File: config.mk
export PLATFORM = ihp-sg13g2
export DESIGN_NAME = issue_stage_flat
export DESIGN_NICKNAME = d
export VERILOG_FILES = /design/src/rtl/issue_stage_if.sv /design/src/rtl/issue_stage.sv /design/src/flat_wrapper.sv
export SDC_FILE = /design/constraint.sdc
export NUM_CORES = 1
export LEC_CHECK = 0
export BUFFER_PORTS_ARGS = -buffer_cell sg13g2_buf_2
export CORE_UTILIZATION = 46
export DETAILED_ROUTE_END_ITERATION = 6
export HOLD_SLACK_MARGIN = 0.02
export PLACE_DENSITY = 0.71
export RECOVER_POWER = 50
export SETUP_SLACK_MARGIN = 0.3
export SLEW_MARGIN = 20
export SYNTH_ARGS = -nofsm -noshare
export SYNTH_HDL_FRONTEND = slang
export SYNTH_SLANG_ARGS = --single-unit
File: constraint.sdc
create_clock -name clk -period 1.75 [get_ports clk]
set_input_delay 0.0875 -clock clk [delete_from_list [all_inputs] [get_ports clk]]
set_output_delay 0.0875 -clock clk [all_outputs]
set_load 0.01 [all_outputs]
File: src/rtl/issue_stage_if.sv
// Bundles the upstream, regfile, writeback-snoop and downstream signals of issue_stage.
// slave is the issue stage's own view; master is the surrounding pipeline's view.
interface issue_stage_if #(
    parameter int unsigned CTRL_W = 32
);
    logic              flush;
    logic              id_valid;
    logic              id_ready;
    logic [4:0]        id_rs1;
    logic [4:0]        id_rs2;
    logic [4:0]        id_rd;
    logic              id_use_rs1;
    logic              id_use_rs2;
    logic              id_rd_wen;
    logic [31:0]       id_pc;
    logic [CTRL_W-1:0] id_ctrl;
    logic [4:0]        rf_rs1;
    logic [4:0]        rf_rs2;
    logic              rf_rs1_valid;
    logic              rf_rs2_valid;
    logic [31:0]       rf_rs1_data;
    logic [31:0]       rf_rs2_data;
    logic [4:0]        rf_rd;
    logic              rf_reserve;
    logic              wb0_en;
    logic              wb1_en;
    logic [4:0]        wb0_reg;
    logic [4:0]        wb1_reg;
    logic [31:0]       wb0_data;
    logic [31:0]       wb1_data;
    logic              ex_valid;
    logic              ex_ready;
    logic [31:0]       ex_op1;
    logic [31:0]       ex_op2;
    logic [4:0]        ex_rd;
    logic              ex_rd_wen;
    logic [31:0]       ex_pc;
    logic [CTRL_W-1:0] ex_ctrl;

    modport slave (
        input  flush, id_valid, id_rs1, id_rs2, id_rd, id_use_rs1, id_use_rs2, id_rd_wen,
               id_pc, id_ctrl, rf_rs1_valid, rf_rs2_valid, rf_rs1_data, rf_rs2_data,
               wb0_en, wb1_en, wb0_reg, wb1_reg, wb0_data, wb1_data, ex_ready,
        output id_ready, rf_rs1, rf_rs2, rf_rd, rf_reserve,
               ex_valid, ex_op1, ex_op2, ex_rd, ex_rd_wen, ex_pc, ex_ctrl
    );

    modport master (
        output flush, id_valid, id_rs1, id_rs2, id_rd, id_use_rs1, id_use_rs2, id_rd_wen,
               id_pc, id_ctrl, rf_rs1_valid, rf_rs2_valid, rf_rs1_data, rf_rs2_data,
               wb0_en, wb1_en, wb0_reg, wb1_reg, wb0_data, wb1_data, ex_ready,
        input  id_ready, rf_rs1, rf_rs2, rf_rd, rf_reserve,
               ex_valid, ex_op1, ex_op2, ex_rd, ex_rd_wen, ex_pc, ex_ctrl
    );
endinterface

File: src/rtl/issue_stage.sv
// Single-entry issue stage: holds one decoded instruction, waits for operands and a free
// destination (shadow busy vector, writeback bypass), then issues it to execute.
module issue_stage #(
    parameter int unsigned CTRL_W = 32
) (
    input logic          clk,
    input logic          reset,
    issue_stage_if.slave bus
);
    typedef enum logic [1:0] {EMPTY, WAIT, OUT} state_e;

    state_e            state_q;
    logic [4:0]        h_rs1_q;
    logic [4:0]        h_rs2_q;
    logic [4:0]        h_rd_q;
    logic              h_use1_q;
    logic              h_use2_q;
    logic              h_wen_q;
    logic [31:0]       h_pc_q;
    logic [CTRL_W-1:0] h_ctrl_q;
    logic [31:0]       busy_q;
    logic [31:0]       busy_d;
    logic [31:0]       ex_op1_q;
    logic [31:0]       ex_op2_q;
    logic [4:0]        ex_rd_q;
    logic              ex_rd_wen_q;
    logic [31:0]       ex_pc_q;
    logic [CTRL_W-1:0] ex_ctrl_q;

    logic        id_ready_w;
    logic        accept;
    logic        hit0_1, hit1_1, hit0_2, hit1_2;
    logic        rdy1, rdy2;
    logic        rd_live;
    logic        waw_ok;
    logic        issue;
    logic        reserve;
    logic [31:0] op1, op2;

    assign id_ready_w = !reset && !bus.flush &&
                        ((state_q == EMPTY) || ((state_q == OUT) && bus.ex_ready));
    assign accept     = bus.id_valid && id_ready_w;

    always_comb begin
        hit0_1  = bus.wb0_en && (bus.wb0_reg == h_rs1_q) && (h_rs1_q != '0);
        hit1_1  = bus.wb1_en && (bus.wb1_reg == h_rs1_q) && (h_rs1_q != '0);
        hit0_2  = bus.wb0_en && (bus.wb0_reg == h_rs2_q) && (h_rs2_q != '0);
        hit1_2  = bus.wb1_en && (bus.wb1_reg == h_rs2_q) && (h_rs2_q != '0);

        if (h_rs1_q == '0)  op1 = '0;
        else if (hit0_1)    op1 = bus.wb0_data;
        else if (hit1_1)    op1 = bus.wb1_data;
        else                op1 = bus.rf_rs1_data;

        if (h_rs2_q == '0)  op2 = '0;
        else if (hit0_2)    op2 = bus.wb0_data;
        else if (hit1_2)    op2 = bus.wb1_data;
        else                op2 = bus.rf_rs2_data;

        rdy1    = !h_use1_q || (h_rs1_q == '0) || bus.rf_rs1_valid || hit0_1 || hit1_1;
        rdy2    = !h_use2_q || (h_rs2_q == '0) || bus.rf_rs2_valid || hit0_2 || hit1_2;
        rd_live = h_wen_q && (h_rd_q != '0);
        // A writeback to rd this cycle would race the reservation in the regfile, so wait it out.
        waw_ok  = !rd_live ||
                  (!busy_q[h_rd_q] &&
                   !(bus.wb0_en && (bus.wb0_reg == h_rd_q)) &&
                   !(bus.wb1_en && (bus.wb1_reg == h_rd_q)));
        issue   = (state_q == WAIT) && !reset && !bus.flush && rdy1 && rdy2 && waw_ok;
        reserve = issue && rd_live;

        busy_d = busy_q;
        if (reserve)    busy_d[h_rd_q]      = 1'b1;
        if (bus.wb0_en) busy_d[bus.wb0_reg] = 1'b0;
        if (bus.wb1_en) busy_d[bus.wb1_reg] = 1'b0;
        busy_d[0] = 1'b0;
    end

    assign bus.id_ready   = id_ready_w;
    assign bus.rf_rs1     = h_rs1_q;
    assign bus.rf_rs2     = h_rs2_q;
    assign bus.rf_reserve = reserve;
    assign bus.rf_rd      = reserve ? h_rd_q : '0;
    assign bus.ex_valid   = (state_q == OUT);
    assign bus.ex_op1     = ex_op1_q;
    assign bus.ex_op2     = ex_op2_q;
    assign bus.ex_rd      = ex_rd_q;
    assign bus.ex_rd_wen  = ex_rd_wen_q;
    assign bus.ex_pc      = ex_pc_q;
    assign bus.ex_ctrl    = ex_ctrl_q;

    always_ff @(posedge clk) begin
        if (reset) begin
            state_q     <= EMPTY;
            h_rs1_q     <= '0;
            h_rs2_q     <= '0;
            h_rd_q      <= '0;
            h_use1_q    <= 1'b0;
            h_use2_q    <= 1'b0;
            h_wen_q     <= 1'b0;
            h_pc_q      <= '0;
            h_ctrl_q    <= '0;
            busy_q      <= '0;
            ex_op1_q    <= '0;
            ex_op2_q    <= '0;
            ex_rd_q     <= '0;
            ex_rd_wen_q <= 1'b0;
            ex_pc_q     <= '0;
            ex_ctrl_q   <= '0;
        end else begin
            busy_q <= busy_d;
            // accept is only possible from EMPTY or a draining OUT, so loading here never clobbers a live hold.
            if (accept) begin
                h_rs1_q  <= bus.id_rs1;
                h_rs2_q  <= bus.id_rs2;
                h_rd_q   <= bus.id_rd;
                h_use1_q <= bus.id_use_rs1;
                h_use2_q <= bus.id_use_rs2;
                h_wen_q  <= bus.id_rd_wen;
                h_pc_q   <= bus.id_pc;
                h_ctrl_q <= bus.id_ctrl;
            end
            if (bus.flush) begin
                state_q <= EMPTY;
            end else begin
                case (state_q)
                    EMPTY: if (accept) state_q <= WAIT;
                    WAIT: begin
                        if (issue) begin
                            state_q     <= OUT;
                            ex_op1_q    <= op1;
                            ex_op2_q    <= op2;
                            ex_rd_q     <= h_rd_q;
                            ex_rd_wen_q <= h_wen_q;
                            ex_pc_q     <= h_pc_q;
                            ex_ctrl_q   <= h_ctrl_q;
                        end
                    end
                    OUT: if (bus.ex_ready) state_q <= accept ? WAIT : EMPTY;
                    default: state_q <= EMPTY;
                endcase
            end
        end
    end
endmodule

File: src/flat_wrapper.sv
// flat-port wrapper written by rule: the top's interface ports become plain ports
module issue_stage_flat 
#(
    parameter int unsigned CTRL_W = 32
)
  (clk, reset, bus_flush, bus_id_valid, bus_id_rs1, bus_id_rs2, bus_id_rd, bus_id_use_rs1, bus_id_use_rs2, bus_id_rd_wen, bus_id_pc, bus_id_ctrl, bus_rf_rs1_valid, bus_rf_rs2_valid, bus_rf_rs1_data, bus_rf_rs2_data, bus_wb0_en, bus_wb1_en, bus_wb0_reg, bus_wb1_reg, bus_wb0_data, bus_wb1_data, bus_ex_ready, bus_id_ready, bus_rf_rs1, bus_rf_rs2, bus_rf_rd, bus_rf_reserve, bus_ex_valid, bus_ex_op1, bus_ex_op2, bus_ex_rd, bus_ex_rd_wen, bus_ex_pc, bus_ex_ctrl);
  issue_stage_if #(.CTRL_W(CTRL_W)) bus_i ();
  input logic clk;
  input logic reset;
  input wire logic [$bits(bus_i.flush)-1:0] bus_flush;
  input wire logic [$bits(bus_i.id_valid)-1:0] bus_id_valid;
  input wire logic [$bits(bus_i.id_rs1)-1:0] bus_id_rs1;
  input wire logic [$bits(bus_i.id_rs2)-1:0] bus_id_rs2;
  input wire logic [$bits(bus_i.id_rd)-1:0] bus_id_rd;
  input wire logic [$bits(bus_i.id_use_rs1)-1:0] bus_id_use_rs1;
  input wire logic [$bits(bus_i.id_use_rs2)-1:0] bus_id_use_rs2;
  input wire logic [$bits(bus_i.id_rd_wen)-1:0] bus_id_rd_wen;
  input wire logic [$bits(bus_i.id_pc)-1:0] bus_id_pc;
  input wire logic [$bits(bus_i.id_ctrl)-1:0] bus_id_ctrl;
  input wire logic [$bits(bus_i.rf_rs1_valid)-1:0] bus_rf_rs1_valid;
  input wire logic [$bits(bus_i.rf_rs2_valid)-1:0] bus_rf_rs2_valid;
  input wire logic [$bits(bus_i.rf_rs1_data)-1:0] bus_rf_rs1_data;
  input wire logic [$bits(bus_i.rf_rs2_data)-1:0] bus_rf_rs2_data;
  input wire logic [$bits(bus_i.wb0_en)-1:0] bus_wb0_en;
  input wire logic [$bits(bus_i.wb1_en)-1:0] bus_wb1_en;
  input wire logic [$bits(bus_i.wb0_reg)-1:0] bus_wb0_reg;
  input wire logic [$bits(bus_i.wb1_reg)-1:0] bus_wb1_reg;
  input wire logic [$bits(bus_i.wb0_data)-1:0] bus_wb0_data;
  input wire logic [$bits(bus_i.wb1_data)-1:0] bus_wb1_data;
  input wire logic [$bits(bus_i.ex_ready)-1:0] bus_ex_ready;
  output wire logic [$bits(bus_i.id_ready)-1:0] bus_id_ready;
  output wire logic [$bits(bus_i.rf_rs1)-1:0] bus_rf_rs1;
  output wire logic [$bits(bus_i.rf_rs2)-1:0] bus_rf_rs2;
  output wire logic [$bits(bus_i.rf_rd)-1:0] bus_rf_rd;
  output wire logic [$bits(bus_i.rf_reserve)-1:0] bus_rf_reserve;
  output wire logic [$bits(bus_i.ex_valid)-1:0] bus_ex_valid;
  output wire logic [$bits(bus_i.ex_op1)-1:0] bus_ex_op1;
  output wire logic [$bits(bus_i.ex_op2)-1:0] bus_ex_op2;
  output wire logic [$bits(bus_i.ex_rd)-1:0] bus_ex_rd;
  output wire logic [$bits(bus_i.ex_rd_wen)-1:0] bus_ex_rd_wen;
  output wire logic [$bits(bus_i.ex_pc)-1:0] bus_ex_pc;
  output wire logic [$bits(bus_i.ex_ctrl)-1:0] bus_ex_ctrl;
  assign bus_i.flush = bus_flush;
  assign bus_i.id_valid = bus_id_valid;
  assign bus_i.id_rs1 = bus_id_rs1;
  assign bus_i.id_rs2 = bus_id_rs2;
  assign bus_i.id_rd = bus_id_rd;
  assign bus_i.id_use_rs1 = bus_id_use_rs1;
  assign bus_i.id_use_rs2 = bus_id_use_rs2;
  assign bus_i.id_rd_wen = bus_id_rd_wen;
  assign bus_i.id_pc = bus_id_pc;
  assign bus_i.id_ctrl = bus_id_ctrl;
  assign bus_i.rf_rs1_valid = bus_rf_rs1_valid;
  assign bus_i.rf_rs2_valid = bus_rf_rs2_valid;
  assign bus_i.rf_rs1_data = bus_rf_rs1_data;
  assign bus_i.rf_rs2_data = bus_rf_rs2_data;
  assign bus_i.wb0_en = bus_wb0_en;
  assign bus_i.wb1_en = bus_wb1_en;
  assign bus_i.wb0_reg = bus_wb0_reg;
  assign bus_i.wb1_reg = bus_wb1_reg;
  assign bus_i.wb0_data = bus_wb0_data;
  assign bus_i.wb1_data = bus_wb1_data;
  assign bus_i.ex_ready = bus_ex_ready;
  assign bus_id_ready = bus_i.id_ready;
  assign bus_rf_rs1 = bus_i.rf_rs1;
  assign bus_rf_rs2 = bus_i.rf_rs2;
  assign bus_rf_rd = bus_i.rf_rd;
  assign bus_rf_reserve = bus_i.rf_reserve;
  assign bus_ex_valid = bus_i.ex_valid;
  assign bus_ex_op1 = bus_i.ex_op1;
  assign bus_ex_op2 = bus_i.ex_op2;
  assign bus_ex_rd = bus_i.ex_rd;
  assign bus_ex_rd_wen = bus_i.ex_rd_wen;
  assign bus_ex_pc = bus_i.ex_pc;
  assign bus_ex_ctrl = bus_i.ex_ctrl;
  issue_stage #(.CTRL_W(CTRL_W)) u_core (.clk(clk), .reset(reset), .bus(bus_i));
endmodule
After elaboration in Yosys (flattened, before gate mapping)
Cells that the tools add are included.
- equal/unequal tests: 11
- bitwise logic cells: 6
- reduce and logical (&&, ||, !) cells: 53
- order comparisons: 6
- muxes and demuxes: 23
- operator list (kind ; count):
    2-to-1 mux 32 bit ; 9
    AND 32 bit ; 2
    NOT 32 bit ; 2
    bitwise OR 32 bit ; 1
    == test 5 bit ; 6
    logical AND 1 bit ; 26
    less-than comparator 5 x 6 -> 1 bit, second input constant ; 3
    demux 1 bit (select 5 bit) ; 3
    greater-or-equal comparator 5 x 1 -> 1 bit, second input constant ; 3
    nonzero test 5 bit ; 3
    logical NOT 5 bit ; 2
    logical OR 1 bit ; 10
    logical NOT 1 bit ; 8
    2-to-1 mux 2 bit ; 3
    case mux 2 bit (3 select lines) ; 1
    AND reduction 3 bit ; 2
    binary-select mux 1 bit (select 5 bit) ; 1
    2-to-1 mux 1 bit ; 5
    2-to-1 mux 5 bit ; 1
    inequality test 2 x 1 -> 1 bit, second input constant ; 2
    == test 2 x 1 -> 1 bit, second input constant ; 1
    == test 2 bit, second input constant ; 1
    logical NOT 2 bit ; 1
    inequality test 2 bit, second input constant ; 1
    other kinds (2) ; 2
- bits of input ports: 229
- logic and storage cells: 116
- output and inout port bits: 152
- register bits: 250

Logic depth before layout (Yosys ltp)
Gate-level depths: netlist of run 1.
- depth after elaboration: 14
- mapped depth: 12
- depth with buffers taken out: 7

Worst setup path after synthesis of run 1
Ideal clock, no wire load.
- path type: reg2reg
- from: register u_core.h_rd_q[1]
- to: register u_core.ex_ctrl_q[0], in the netlist u_core.bus.ex_ctrl[0]
- library setup time: 118 ps
- setup slack: 186 ps
- data required time: 1632 ps
- arrival: 1445 ps
- stages on the path, launching flop included: 13
- clock period less this slack: 1564 ps
- path buffers: 6
- cells stage by stage: dfrbpq_1 > buf_2 > buf_8 > buf_2 > mux4_1 > a21o_1 > a221oi_1 > and2_1 > o21ai_1 > buf_4 > buf_8 > buf_8 > mux2_1
- word-level cells in the longest chain between the ends: 8
- elaborated cells on any way between the ends: 17
- those cells by class: 2 x eq/ne; 2 x mux; 13 x reduce/logical
- RTL lines (what ; line ; RTL):
    from (decl) ; issue_stage.sv:15 ; logic [4:0] h_rd_q;
    from (signal assigned) ; issue_stage.sv:115 ; h_rd_q <= bus.id_rd;
    binary-select mux 1 bit (select 5 bit) / == test 5 bit (equally long branches) ; issue_stage.sv:65, issue_stage.sv:66 ;
    2-to-1 mux 1 bit (implied by the code) / logical AND 1 bit (equally long branches) ; issue_stage.sv:65, issue_stage.sv:66 ;
    logical NOT 1 bit, on equally long branches ; issue_stage.sv:65, issue_stage.sv:66 ;
    logical AND 1 bit ; issue_stage.sv:65 ; (!busy_q[h_rd_q] &&
    logical AND 1 bit ; issue_stage.sv:66 ; !(bus.wb0_en && (bus.wb0_reg == h_rd_q)) &&
    logical OR 1 bit (*) ; issue_stage.sv:64 ; waw_ok = !rd_live ||
    logical AND 1 bit (*) ; issue_stage.sv:68 ; issue = (state_q == WAIT) && !reset && !bus.flush && rdy1 && rdy2 && waw_ok;
    AND reduction 3 bit (no source line) (*) ; -- ;
    to (signal assigned) ; issue_stage.sv:135 ; ex_ctrl_q <= h_ctrl_q;
    to (decl) ; issue_stage.sv:28 ; logic [CTRL_W-1:0] ex_ctrl_q;
Mark *: on every way between the ends. The rest lies on a longest branch, timed or not. The select of a mux whose other input is x is not followed.
A chain may end at the register's enable or synchronous reset.

Worst setup path in the final report of run 1
- from: register u_core.h_rs1_q[1], in the netlist u_core.bus.rf_rs1[1]
- to: register u_core.ex_ctrl_q[27], in the netlist u_core.bus.ex_ctrl[27]
- word-level cells in the longest chain between the ends: 9
- elaborated cells on any way between the ends: 16
- those cells by class: 2 x eq/ne; 14 x reduce/logical
- RTL lines (what ; line ; RTL):
    from (decl) ; issue_stage.sv:13 ; logic [4:0] h_rs1_q;
    from (signal assigned) ; issue_stage.sv:113 ; h_rs1_q <= bus.id_rs1;
    == test 5 bit / logical NOT 5 bit (equally long branches) ; issue_stage.sv:45, issue_stage.sv:60 ;
    logical AND 1 bit / logical OR 1 bit (equally long branches) (2 in series) ; issue_stage.sv:45, issue_stage.sv:60 ;
    logical OR 1 bit ; issue_stage.sv:60 ; rdy1 = !h_use1_q || (h_rs1_q == '0) || bus.rf_rs1_valid || hit0_1 || hit1_1;
    logical OR 1 bit (*) ; issue_stage.sv:60 ;
    logical AND 1 bit (*) (3 in series) ; issue_stage.sv:68 ;
    AND reduction 3 bit (no source line) (*) ; -- ;
Mark *: on every way between the ends. The rest lies on a longest branch, timed or not.

==> flow_summary.toml, run 1 <==
[status]
status = "finished with violations"
violations = "setup timing"

[place]
dp_worst_setup_slack_ps = -72.50
place_hpwl_mm = 53.57
place.gp.congestion = 0.6123
numPortBuffers = 380
dpl-instance-area_um2 = 30680

[floorplan]
design.die.area_um2 = 71150
floorplan.initialDensity = 0.4708
well_tap_count = 0
design.core.area_um2 = 52470
die_w_um = 266.7
pin_count = 381
row_count = 60
chipHeight_um = 266.7

[sta]
setup_repair_after_global_routing_missed_its_margin = "true"
finalHoldViolations = 0
post-route-min-period_ps = 1844
period_share = 1.054
worst_slack_ps = -94.13
tns_ps = -5790
drv_fanout = 0
relSlewSlack = 0.8094
fmax_mhz = 542.3
worst-slew-pin-transition_ps = 477.9
slew_viol_final = 0
final.hold.worst_slack_ps = 34.44
setup_violations = 145
worst_clock_skew_ps = 9.875

[worst_setup_path]
crit-reg2reg-launch = "u_core.bus.rf_rs1[1]"
critical_path_class = "flop to flop"
start_kind = "flop"
data_required_time_at_the_worst_endpoint_ps = 1920
crit_path_max_fanout = 7
worst-r2r-setup-slack_ps = -90
startpoint = "u_core.bus.rf_rs1[1]"
worst-endpoint-arrival_ps = 2010
timing.critical_path.to_type = "flop"

[clocking]
cts_tree = "built"
cts_max_level = 3
clkSlewWorstSetupHoldPaths_ps = 30
cts.root.buffer_cell = "sg13g2_buf_8"
tritoncts.num_buffers = 41
clk_latency_ps = 290
clkSinkCount = 249
clock_tree.buffer_depth = 3

[drt]
route.detailed.drc = 0
detail_route.wl_per_cell_um = 28.81
first_pass_iters = 5
drt_wl_total_mm = 67.10
via_count = 12860
vias_per_cell = 5.520
drt_iter0_markers = 795
drt.antenna.violating_nets = 0

[synthesis]
ys_types = 31
avg_inst_size_synth_um2 = 16.81
fraction_of_the_mapped_netlist_area_in_compound_gates = 0.05156
postSynthRegisterBits = 249
synth-seq-area-share = 0.4938
multiplexer_share_of_the_synthesized_area = 0.1339
synth_xor_xnor_area_share = 0.01763
yosysWarnings = 1
post_synth_inst_count = 1470
post_synth_and_or_nand_nor_area_fraction = 0.2508
synth.cell_area_um2 = 24700
dominant_combinational_cell_family_by_area_after_synthesis = "simple AND/OR/NAND/NOR gates"

[global_routing]
antenna_found_initial = 0
total_global_routing_track_utilization = 0.1196
grt_pass1_vias = 13280
global_route_wire_length_before_repair_mm = 99.07
maximum_number_of_pins_on_one_net_before_global_route_repair = 9
gr-total-overflow = 0

[power_and_ir_drop]
peakVddDrop_uv = 20760
power.leakage_nw = 1357
power.density_nw_per_um2 = 396.8

[hold_path]
worst_hold_path_type = "primary input to flop"
hold_path.startpoint = "bus_id_use_rs1"

[final_layout]
postLayoutCoreUtil = 0.6580
highest_count_cells_in_the_layout_ignoring_fill_and_taps = "sg13g2_buf_2, sg13g2_buf_1, sg13g2_nand2_1, sg13g2_tiehi, sg13g2_dfrbpq_1"
most_common_cell_after_layout_fill_and_taps_aside = "sg13g2_buf_2"
areaGrowthSynthToFinish_pct = 39.75
final_area_um2 = 34530
layout-drive-gt1-share = 0.1842
post_layout_net_count = 2558
num_antenna_cells = 0

[run]
max_cap_violations = 0
[timing repair]
| action | 4_1_cts | 5_1_grt |
|---|---|---|
| gates cloned | 0 | 0 |
| hold endpoints to repair | 79 | 0 |
| resized for setup | 51 | 36 |
| pin swaps | 18 | 14 |
| setup buffers | 27 | 11 |
| hold buffers | 80 | 0 |
| endpoints found under the setup margin | 173 | 178 |
[routing by layer]
metal   routed length (um)  GRT usage
Metal2               34230     0.2902
Metal4                2932   0.007440
Metal5                  40          0
Metal3               29900     0.1913
[Yosys cell counts, drive strengths merged]
cell | n | area [um^2]
a22oi | 1 | 10.85
or2 | 2 | 18.14
nor2 | 115 | 834.6
a21oi | 98 | 889.1
nor4 | 25 | 293.9
buf | 122 | 1205
a21o | 3 | 38.10
mux2 | 176 | 3193
dfrbpq | 249 | 12200
a221oi | 10 | 145.2
nand2b | 6 | 54.43
xor2 | 24 | 348.4
mux4 | 3 | 114.3
o21ai | 21 | 190.5
nand4 | 3 | 32.66
inv | 15 | 81.65
and4 | 5 | 72.58
xnor2 | 6 | 87.09
tiehi | 1 | 7.258
nor3 | 56 | 529.8
and2 | 17 | 154.2
nand3 | 98 | 889.1
and3 | 6 | 76.20
nor2b | 148 | 1343
nand3b | 2 | 25.40
nand2 | 258 | 1872
[cells by family after synthesis]
kind of cell | count (synthesis)
xor+xnor | 30
buf+inv | 137
compound gates | 133
mux | 179
other cells | 1
simple gates | 741
flops | 249
[cell type report]
cell class / count / area, um^2
clock buffers: 42 / 1709
clock inverters: 1 / 5.443
fillers: 2598 / 17950
inverters: 15 / 81.65
multi-input cells: 1083 / 11470
flip-flops and latches: 249 / 12210
tie cells: 249 / 1807
repair buffers: 690 / 7239
[worst paths after layout]
path	end	depth (start not counted)
hold reg to reg	u_core.busy_q[14]	2
setup reg to reg	u_core.bus.ex_ctrl[27]	12
setup / recovery	u_core.bus.ex_ctrl[27]	12
hold / removal	u_core.h_use1_q	3
[metrics by stage]
stage / cells / power [W]
6_report: 2329 / 0.01370
5_1_grt: 2329 / 0.01406
4_1_cts: 2318 / 0.01370
3_5_place_dp: 2168 / 0.008780
3_3_place_gp: 2168 / 0.008766
2_1_floorplan: 1718 / 0.008379
[state kept, by name, summed over array words and instances, names as in the netlist, 2 cells and up]
register,flops
u_core.bus.ex_ctrl,32
u_core.bus.ex_op1,32
u_core.bus.ex_op2,32
u_core.bus.ex_pc,32
u_core.h_ctrl_q,32
u_core.h_pc_q,32
u_core.busy_q,31
u_core.bus.ex_rd,5
u_core.bus.rf_rs1,5
u_core.bus.rf_rs2,5
u_core.h_rd_q,5
u_core.state_q,2
[where the power goes]
part           switching (W)  internal, W
registers          0.0000328      0.00781
clock network        0.00169      0.00311
logic               0.000544     0.000505
[critical path, stage by stage, from the launching register on]
cell	delay, ps
sg13g2_dfrbpq_2	190
sg13g2_xor2_1	110
sg13g2_nor4_2	190
sg13g2_nand4_1	190
sg13g2_a221oi_1	230
sg13g2_buf_1	130
sg13g2_buf_1	100
sg13g2_o21ai_1	80
sg13g2_buf_8	120
sg13g2_buf_16	80
sg13g2_buf_16	70
sg13g2_buf_8	80
sg13g2_mux2_1	140
Power figures use the tool's default switching activity.
==> run 2: changes to the inputs <==
--- a/config.mk
+++ b/config.mk
@@ -5,11 +5,12 @@
 export SDC_FILE = /design/constraint.sdc
 export NUM_CORES = 1
 export LEC_CHECK = 0
+export ABC_AREA = 1
 export BUFFER_PORTS_ARGS = -buffer_cell sg13g2_buf_2
 export CORE_UTILIZATION = 46
 export DETAILED_ROUTE_END_ITERATION = 6
 export HOLD_SLACK_MARGIN = 0.02
-export PLACE_DENSITY = 0.71
+export PLACE_DENSITY = 0.7
 export RECOVER_POWER = 50
 export SETUP_SLACK_MARGIN = 0.3
 export SLEW_MARGIN = 20
==> run 2 against run 1 <==
Against the previous run: the flow still finishes with violations (setup timing); clock skew hardly changed; via count is 23% higher; sequential cell count stayed put; non-clock buffer count is 86 higher; design area is 7.5% higher; worst hold slack better by 16 ps; core utilization is 2.9 points lower; register-to-register slack worse by 70 ps; setup slack worse by 85 ps.
==> flow_summary.toml, run 2 <==
[final_layout]
postLayoutCoreUtil = 0.6293
post_layout_net_count = 3104
layout-drive-gt1-share = 0.2365
most_common_cell_after_layout_fill_and_taps_aside = "sg13g2_nand2_1"
areaGrowthSynthToFinish_pct = 35.11
highest_count_cells_in_the_layout_ignoring_fill_and_taps = "sg13g2_nand2_1, sg13g2_buf_1, sg13g2_buf_2, sg13g2_tiehi, sg13g2_dfrbpq_1"
filler_cell_count = 3198
layout.area.seq_um2 = 12210
num_antenna_cells = 0
count_of_non_filler_cells_in_the_finished_layout = 2875
multiInputGateArea_um2 = 12290

[floorplan]
well_tap_count = 0
design.core.area_um2 = 58990
pin_count = 381
design.die.area_um2 = 78060
floorplan.initialDensity = 0.4658
row_count = 64
die_w_um = 279.4
chipHeight_um = 279.4

[place]
place.gp.congestion = 0.5652
place_hpwl_mm = 59.94
dp_worst_setup_slack_ps = -195.4
numPortBuffers = 380
dp_cells = 2703

[global_routing]
gr-total-overflow = 0
global_route_wire_length_before_repair_mm = 112.5
grt_pass1_vias = 16030
maximum_number_of_pins_on_one_net_before_global_route_repair = 9
antenna_found_initial = 0
total_global_routing_track_utilization = 0.1232

[sta]
slew_viol_final = 0
fmax_mhz = 518.3
period_share = 1.103
worst_clock_skew_ps = 9.981
relSlewSlack = 0.7446
final.hold.worst_slack_ps = 50.65
worst_slack_ps = -179.4
drv_fanout = 0
setup_repair_after_global_routing_missed_its_margin = "true"
setup_violations = 133
post-route-min-period_ps = 1929
worst-slew-pin-transition_ps = 640.4
finalHoldViolations = 0
tns_ps = -13330

[synthesis]
post_synth_inst_count = 1968
avg_inst_size_synth_um2 = 13.96
ys_types = 27
ys_dominant_reg_cell = "sg13g2_dfrbpq_1"
ys_top_cells_by_area = "sg13g2_dfrbpq_1, sg13g2_nand2_1, sg13g2_nor2_2, sg13g2_nand3_1, sg13g2_a21oi_1"
synth-seq-area-share = 0.4440
synth_top_area_cell = "sg13g2_dfrbpq_1"
yosysWarnings = 1
synth_commonest_cells = "sg13g2_nand2_1, sg13g2_dfrbpq_1, sg13g2_nand3_1, sg13g2_nor2_2, sg13g2_a21oi_1"
synth.most_common_cell = "sg13g2_nand2_1"
synth.cell_area_um2 = 27480
post-synth-top-area-fraction = 0.4440
postSynthRegisterBits = 249

[drt]
drt_wl_total_mm = 75.59
vias_per_cell = 5.521
first_pass_iters = 5
detail_route.wl_per_cell_um = 26.29
drt.antenna.violating_nets = 0
drt_iter0_markers = 931
route.detailed.drc = 0
via_count = 15870

[clocking]
cts_max_level = 3
clkSinkCount = 249
tritoncts.num_buffers = 41
clock_tree.buffer_depth = 3
cts_tree = "built"
cts.root.buffer_cell = "sg13g2_buf_8"
clkSlewWorstSetupHoldPaths_ps = 30
clk_latency_ps = 300

[run]
max_cap_violations = 0

[worst_setup_path]
crit_path_max_fanout = 4
critical_path_class = "flop to output port"
timing.critical_path.to_type = "output port"
worst-endpoint-arrival_ps = 1840
start_kind = "flop"
data_required_time_at_the_worst_endpoint_ps = 1660

[status]
status = "finished with violations"
violations = "setup timing"

[power_and_ir_drop]
power.leakage_nw = 1595
peakVddDrop_uv = 15190
power.density_nw_per_um2 = 378.7

[hold_path]
worst_hold_path_type = "primary input to flop"
-- run 2: cell types whose count changed in the layout (fill, tap and decap cells not counted), sizes merged, moves of 25 or more --
cell	before	now
a21oi	98	197
a22oi	1	31
buf	652	739
inv	16	180
mux2	176	0
nand2	258	392
nand3	98	235
nand4	3	31
nor2	115	344
nor2b	148	7
nor4	25	0
o21ai	21	85
-- run 2: timing repair --
item	in CTS	in global routing
hold endpoints to repair	83	1
setup buffers	34	16
setup endpoints to repair	173	173
gates resized for setup	72	52
pin swaps	42	24
hold buffers	78	1
-- run 2: through the flow --
stage               cell area, um^2  total power, W
floorplan                     29280        0.008637
global placement              33240        0.009063
detailed placement            33260        0.009080
CTS                           36870         0.01405
global route                  37120         0.01444
finish                        37120         0.01406
-- run 2: layout make-up --
| class | count | share of cell area |
|---|---|---|
| clock buffer | 42 | 0.04604 |
| clock inverter | 1 | 0.0001466 |
| inverter | 179 | 0.02796 |
| multi-input combinational | 1379 | 0.3310 |
| sequential | 249 | 0.3290 |
| tie | 249 | 0.04868 |
| timing repair buffer | 776 | 0.2172 |
-- run 2: cell families (layout without fill, tap and decap cells) --
| group | after synthesis | count (layout) | share of synthesized area |
|---|---|---|---|
| xor gates and xnor gates | 16 | 16 | 0.008453 |
| buffers and inverters | 339 | 998 | 0.1133 |
| DFF | 249 | 249 | 0.4440 |
| other | 1 | 249 | 0.0002642 |
| and+or+nand+nor | 1050 | 1050 | 0.3287 |
| AOI/OAI and AO/OA | 313 | 313 | 0.1054 |
-- run 2: final timing paths --
check / depth (start not counted) / from / slack (ps) / end
worst min-delay path: 3 / bus_id_rd[3] / 50 / u_core.h_rd_q[3]
worst max-delay path: 15 / u_core.h_rd_q[1] / -180 / bus_rf_rd[1]
worst min register to register: 2 / u_core.h_pc_q[3] / 290 / u_core.h_pc_q[3]
worst max register to register: 18 / u_core.h_rd_q[1] / -160 / u_core.bus.ex_ctrl[3]
-- run 2: layer usage --
metal / GRT usage / up-vias / wire (um) / share of wire
Metal3: 0.1962 / 531 / 33640 / 0.45
Metal4: 0.004310 / 19 / 3470 / 0.046
Metal5: 0.001161 / - / 271 / 0.0036
Metal2: 0.3010 / 7190 / 38200 / 0.51
Metal1: - / 8134 / - / -
-- run 2: power breakdown --
group | total [W] | internal (W) | switching, W
Sequential | 0.00791 | 0.00787 | 0.0000380
Combinational | 0.00133 | 0.000559 | 0.000766
Clock | 0.00483 | 0.00312 | 0.00171
-- run 2: critical path, cell delays in order, from the launching register on --
cell	delay, ps
sg13g2_dfrbpq_2	220
sg13g2_inv_4	40
sg13g2_nand2_2	70
sg13g2_buf_8	100
sg13g2_buf_2	70
sg13g2_nand3b_1	70
sg13g2_nand3_1	180
sg13g2_nor2_2	110
sg13g2_nand3_1	100
sg13g2_nand2_2	60
sg13g2_buf_8	80
sg13g2_buf_16	70
sg13g2_buf_1	60
sg13g2_nand3_1	90
sg13g2_nor2_1	90
sg13g2_buf_2	130
==> run 3: changes to the inputs <==
--- a/config.mk
+++ b/config.mk
@@ -6,11 +6,11 @@
 export NUM_CORES = 1
 export LEC_CHECK = 0
 export ABC_AREA = 1
-export BUFFER_PORTS_ARGS = -buffer_cell sg13g2_buf_2
 export CORE_UTILIZATION = 46
+export CTS_BUF_LIST = sg13g2_buf_4
 export DETAILED_ROUTE_END_ITERATION = 6
+export DONT_BUFFER_PORTS = 1
 export HOLD_SLACK_MARGIN = 0.02
-export PLACE_DENSITY = 0.7
 export RECOVER_POWER = 50
 export SETUP_SLACK_MARGIN = 0.3
 export SLEW_MARGIN = 20
==> run 3 against run 2 <==
Against the previous run: first-iteration DRC count grew 23%; via count shrank 0.69%; cell count shrank 6.1%; core utilization grew 0.31 points; worst hold slack lost 12 ps; clock-buffer cell count grew 15; sequential share of layout area shrank 0.15 points; largest power group unchanged; die area is the same; largest cell class unchanged; combinational power is essentially flat; the run still ends with setup timing unresolved; wire length grew 1.7%.
==> flow_summary.toml, run 3 (same netlist as run 2, synthesis figures left out) <==
[sta]
drv_fanout = 0
finalHoldViolations = 0
relSlewSlack = 0.7617
period_share = 1.105
setup_violations = 141
slew_viol_final = 0
worst-slew-pin-transition_ps = 597.6
setup_repair_after_global_routing_missed_its_margin = "true"
worst_slack_ps = -183.9
tns_ps = -10040
final.hold.worst_slack_ps = 38.51
fmax_mhz = 517.1
worst_clock_skew_ps = 24.39
post-route-min-period_ps = 1934

[worst_setup_path]
timing.rr.end = "u_core.bus.ex_op2[6]"
data_required_time_at_the_worst_endpoint_ps = 2030
timing.critical_path.to_type = "flop"
critical_path_class = "flop to flop"
crit_path_max_fanout = 8
worst-r2r-setup-slack_ps = -180
cp.buffers_inverters = 9
worst-r2r-cell-count = 19
crit_family = "buffers and inverters"
critical_path_top_delay_cell = "sg13g2_dfrbpq_2"
worst-endpoint-arrival_ps = 2220
crit-reg2reg-launch = "u_core.bus.rf_rs2[2]"
start_kind = "flop"
crit_chain = "nor2_2 > nand2_2 > nor2_2 > buf_1 > nor2_2 > nand2_2 > buf_1 > buf_1 > buf_1 > buf_1 > buf_4 > buf_2 > buf_4 > buf_2 > nand3_1 > nand2_1 > nand3_1 > nand2_1 > nor2_2"
critical-path-top-cell-by-count = "sg13g2_buf_1"
slowest_delay_ps = 220

[power_and_ir_drop]
power.leakage_nw = 1640
power.density_nw_per_um2 = 320.1
peakVddDrop_uv = 6384
finalPower_w = 0.01194

[floorplan]
die_w_um = 279.4
design.core.area_um2 = 58990
design.die.area_um2 = 78060
floorplan.initialDensity = 0.4658
chipHeight_um = 279.4
pin_count = 381
row_count = 64
well_tap_count = 0

[clocking]
clk_latency_ps = 410
cts_max_level = 3
clock_tree.buffer_depth = 3
clkSlewWorstSetupHoldPaths_ps = 50
cts_tree = "built"
tritoncts.num_buffers = 55
clkSinkCount = 249
cts.root.buffer_cell = "sg13g2_buf_4"

[final_layout]
highest_count_cells_in_the_layout_ignoring_fill_and_taps = "sg13g2_nand2_1, sg13g2_nor2_2, sg13g2_tiehi, sg13g2_dfrbpq_1, sg13g2_nand3_1"
filler_cell_count = 2990
num_antenna_cells = 0
multiInputGateArea_um2 = 12710
most_common_cell_after_layout_fill_and_taps_aside = "sg13g2_nand2_1"
post_layout_net_count = 2903
final_area_um2 = 37300
layout-drive-gt1-share = 0.2212
areaGrowthSynthToFinish_pct = 35.77
layout.area.seq_um2 = 12220

[global_routing]
total_global_routing_track_utilization = 0.1223
global_route_wire_length_before_repair_mm = 110.8
maximum_number_of_pins_on_one_net_before_global_route_repair = 9
grt_pass1_vias = 15200
antenna_found_initial = 0
gr-total-overflow = 0

[drt]
vias_per_cell = 5.841
drt.antenna.violating_nets = 0
route.detailed.drc = 0
via_count = 15770
detail_route.wl_per_cell_um = 28.47
first_pass_iters = 5
drt_iter0_markers = 1141
drt_wl_total_mm = 76.85

[status]
status = "finished with violations"
violations = "setup timing"

[hold_path]
worst_hold_path_type = "primary input to flop"
holdPathStages = 6
holdPathEnd = "u_core.bus.ex_op2[12]"
hold_path.startpoint = "bus_wb1_data[12]"

[place]
dpl-instance-area_um2 = 29880
place.gp.congestion = 0.5529
place_hpwl_mm = 57.71
numPortBuffers = 0

[run]
max_cap_violations = 0
## run 3: changes by cell type in the layout (fill, tap and decap cells not counted), moves of 5 or more
cell                  before  now
sg13g2_buf_16             41   48
sg13g2_nor2_1            126   78
sg13g2_nand2_1           371  311
sg13g2_dlygate4sd3_1      79  198
sg13g2_buf_4              19   67
sg13g2_inv_2               7   13
sg13g2_buf_2             296   45
sg13g2_inv_1             165  178
sg13g2_buf_1             329  219
sg13g2_inv_4               7   12
sg13g2_nand2_2            21   81
sg13g2_buf_8              54   40
sg13g2_nor2_2            218  266
## run 3: where the power goes
part	switching (W)	internal (W)
Sequential	0.0000544	0.00783
Clock	0.00150	0.00126
Combinational	0.000724	0.000572
## run 3: routing by layer
| metal | wire length (um) | up-vias | global-route usage | share of wire |
|---|---|---|---|---|
| Metal2 | 38620 | 7191 | 0.3011 | 0.50 |
| Metal4 | 5116 | 34 | 0.008454 | 0.067 |
| Metal3 | 32870 | 787 | 0.1903 | 0.43 |
| Metal1 | - | 7753 | - | - |
| Metal5 | 247 | - | 0.0006697 | 0.0032 |
## run 3: how the worst max path moves through the flow
stage / start / end / slack (ps) / cells past startpoint
floorplan: u_core.h_rd_q[1] / u_core.bus.ex_ctrl[0] / 300 / 19
global placement: u_core.bus.rf_rs2[2] / bus_rf_rd[1] / -130 / 12
detailed placement: u_core.bus.rf_rs2[2] / u_core.busy_q[27] / -500 / 15
CTS: u_core.h_rd_q[1] / bus_rf_rd[1] / -180 / 15
global route: u_core.bus.rf_rs2[2] / u_core.bus.ex_op2[6] / -320 / 22
finish: u_core.bus.rf_rs2[2] / u_core.bus.ex_op2[6] / -180 / 19
## run 3: cell type report
cell class              instances  share of cell area
multi-input cells            1379              0.3408
flip-flops and latches        249              0.3275
repair buffers                561              0.2282
tie cells                     249             0.04845
inverters                     179             0.02845
clock buffers                  57             0.02218
clock inverters                25            0.004475
## run 3: repair_timing
item | CTS | global route
setup buffers | 57 | 27
gates resized for setup | 212 | 130
setup endpoints to repair | 177 | 232
pin swaps | 102 | 78
hold endpoints to repair | 164 | 11
hold buffers | 187 | 12
## run 3: tightest hold or removal path: stages
cell            delay (ps)
sg13g2_nand3_1          30
sg13g2_nand3_1          80
sg13g2_nand2_1          50
sg13g2_nand3_1          70
sg13g2_nand2_1          50
sg13g2_nor2_2           40
## run 3: per-stage QoR
step | setup slack (ps) | util | instances
after detailed placement | -504.4 | 0.5065 | 2334
after global routing | -316.4 | 0.6324 | 2699
after CTS | -177.1 | 0.6141 | 2660
after global placement | -130.0 | 0.5061 | 2331
after floorplan | 304.5 | - | 2216
final | -183.9 | 0.6324 | 2699
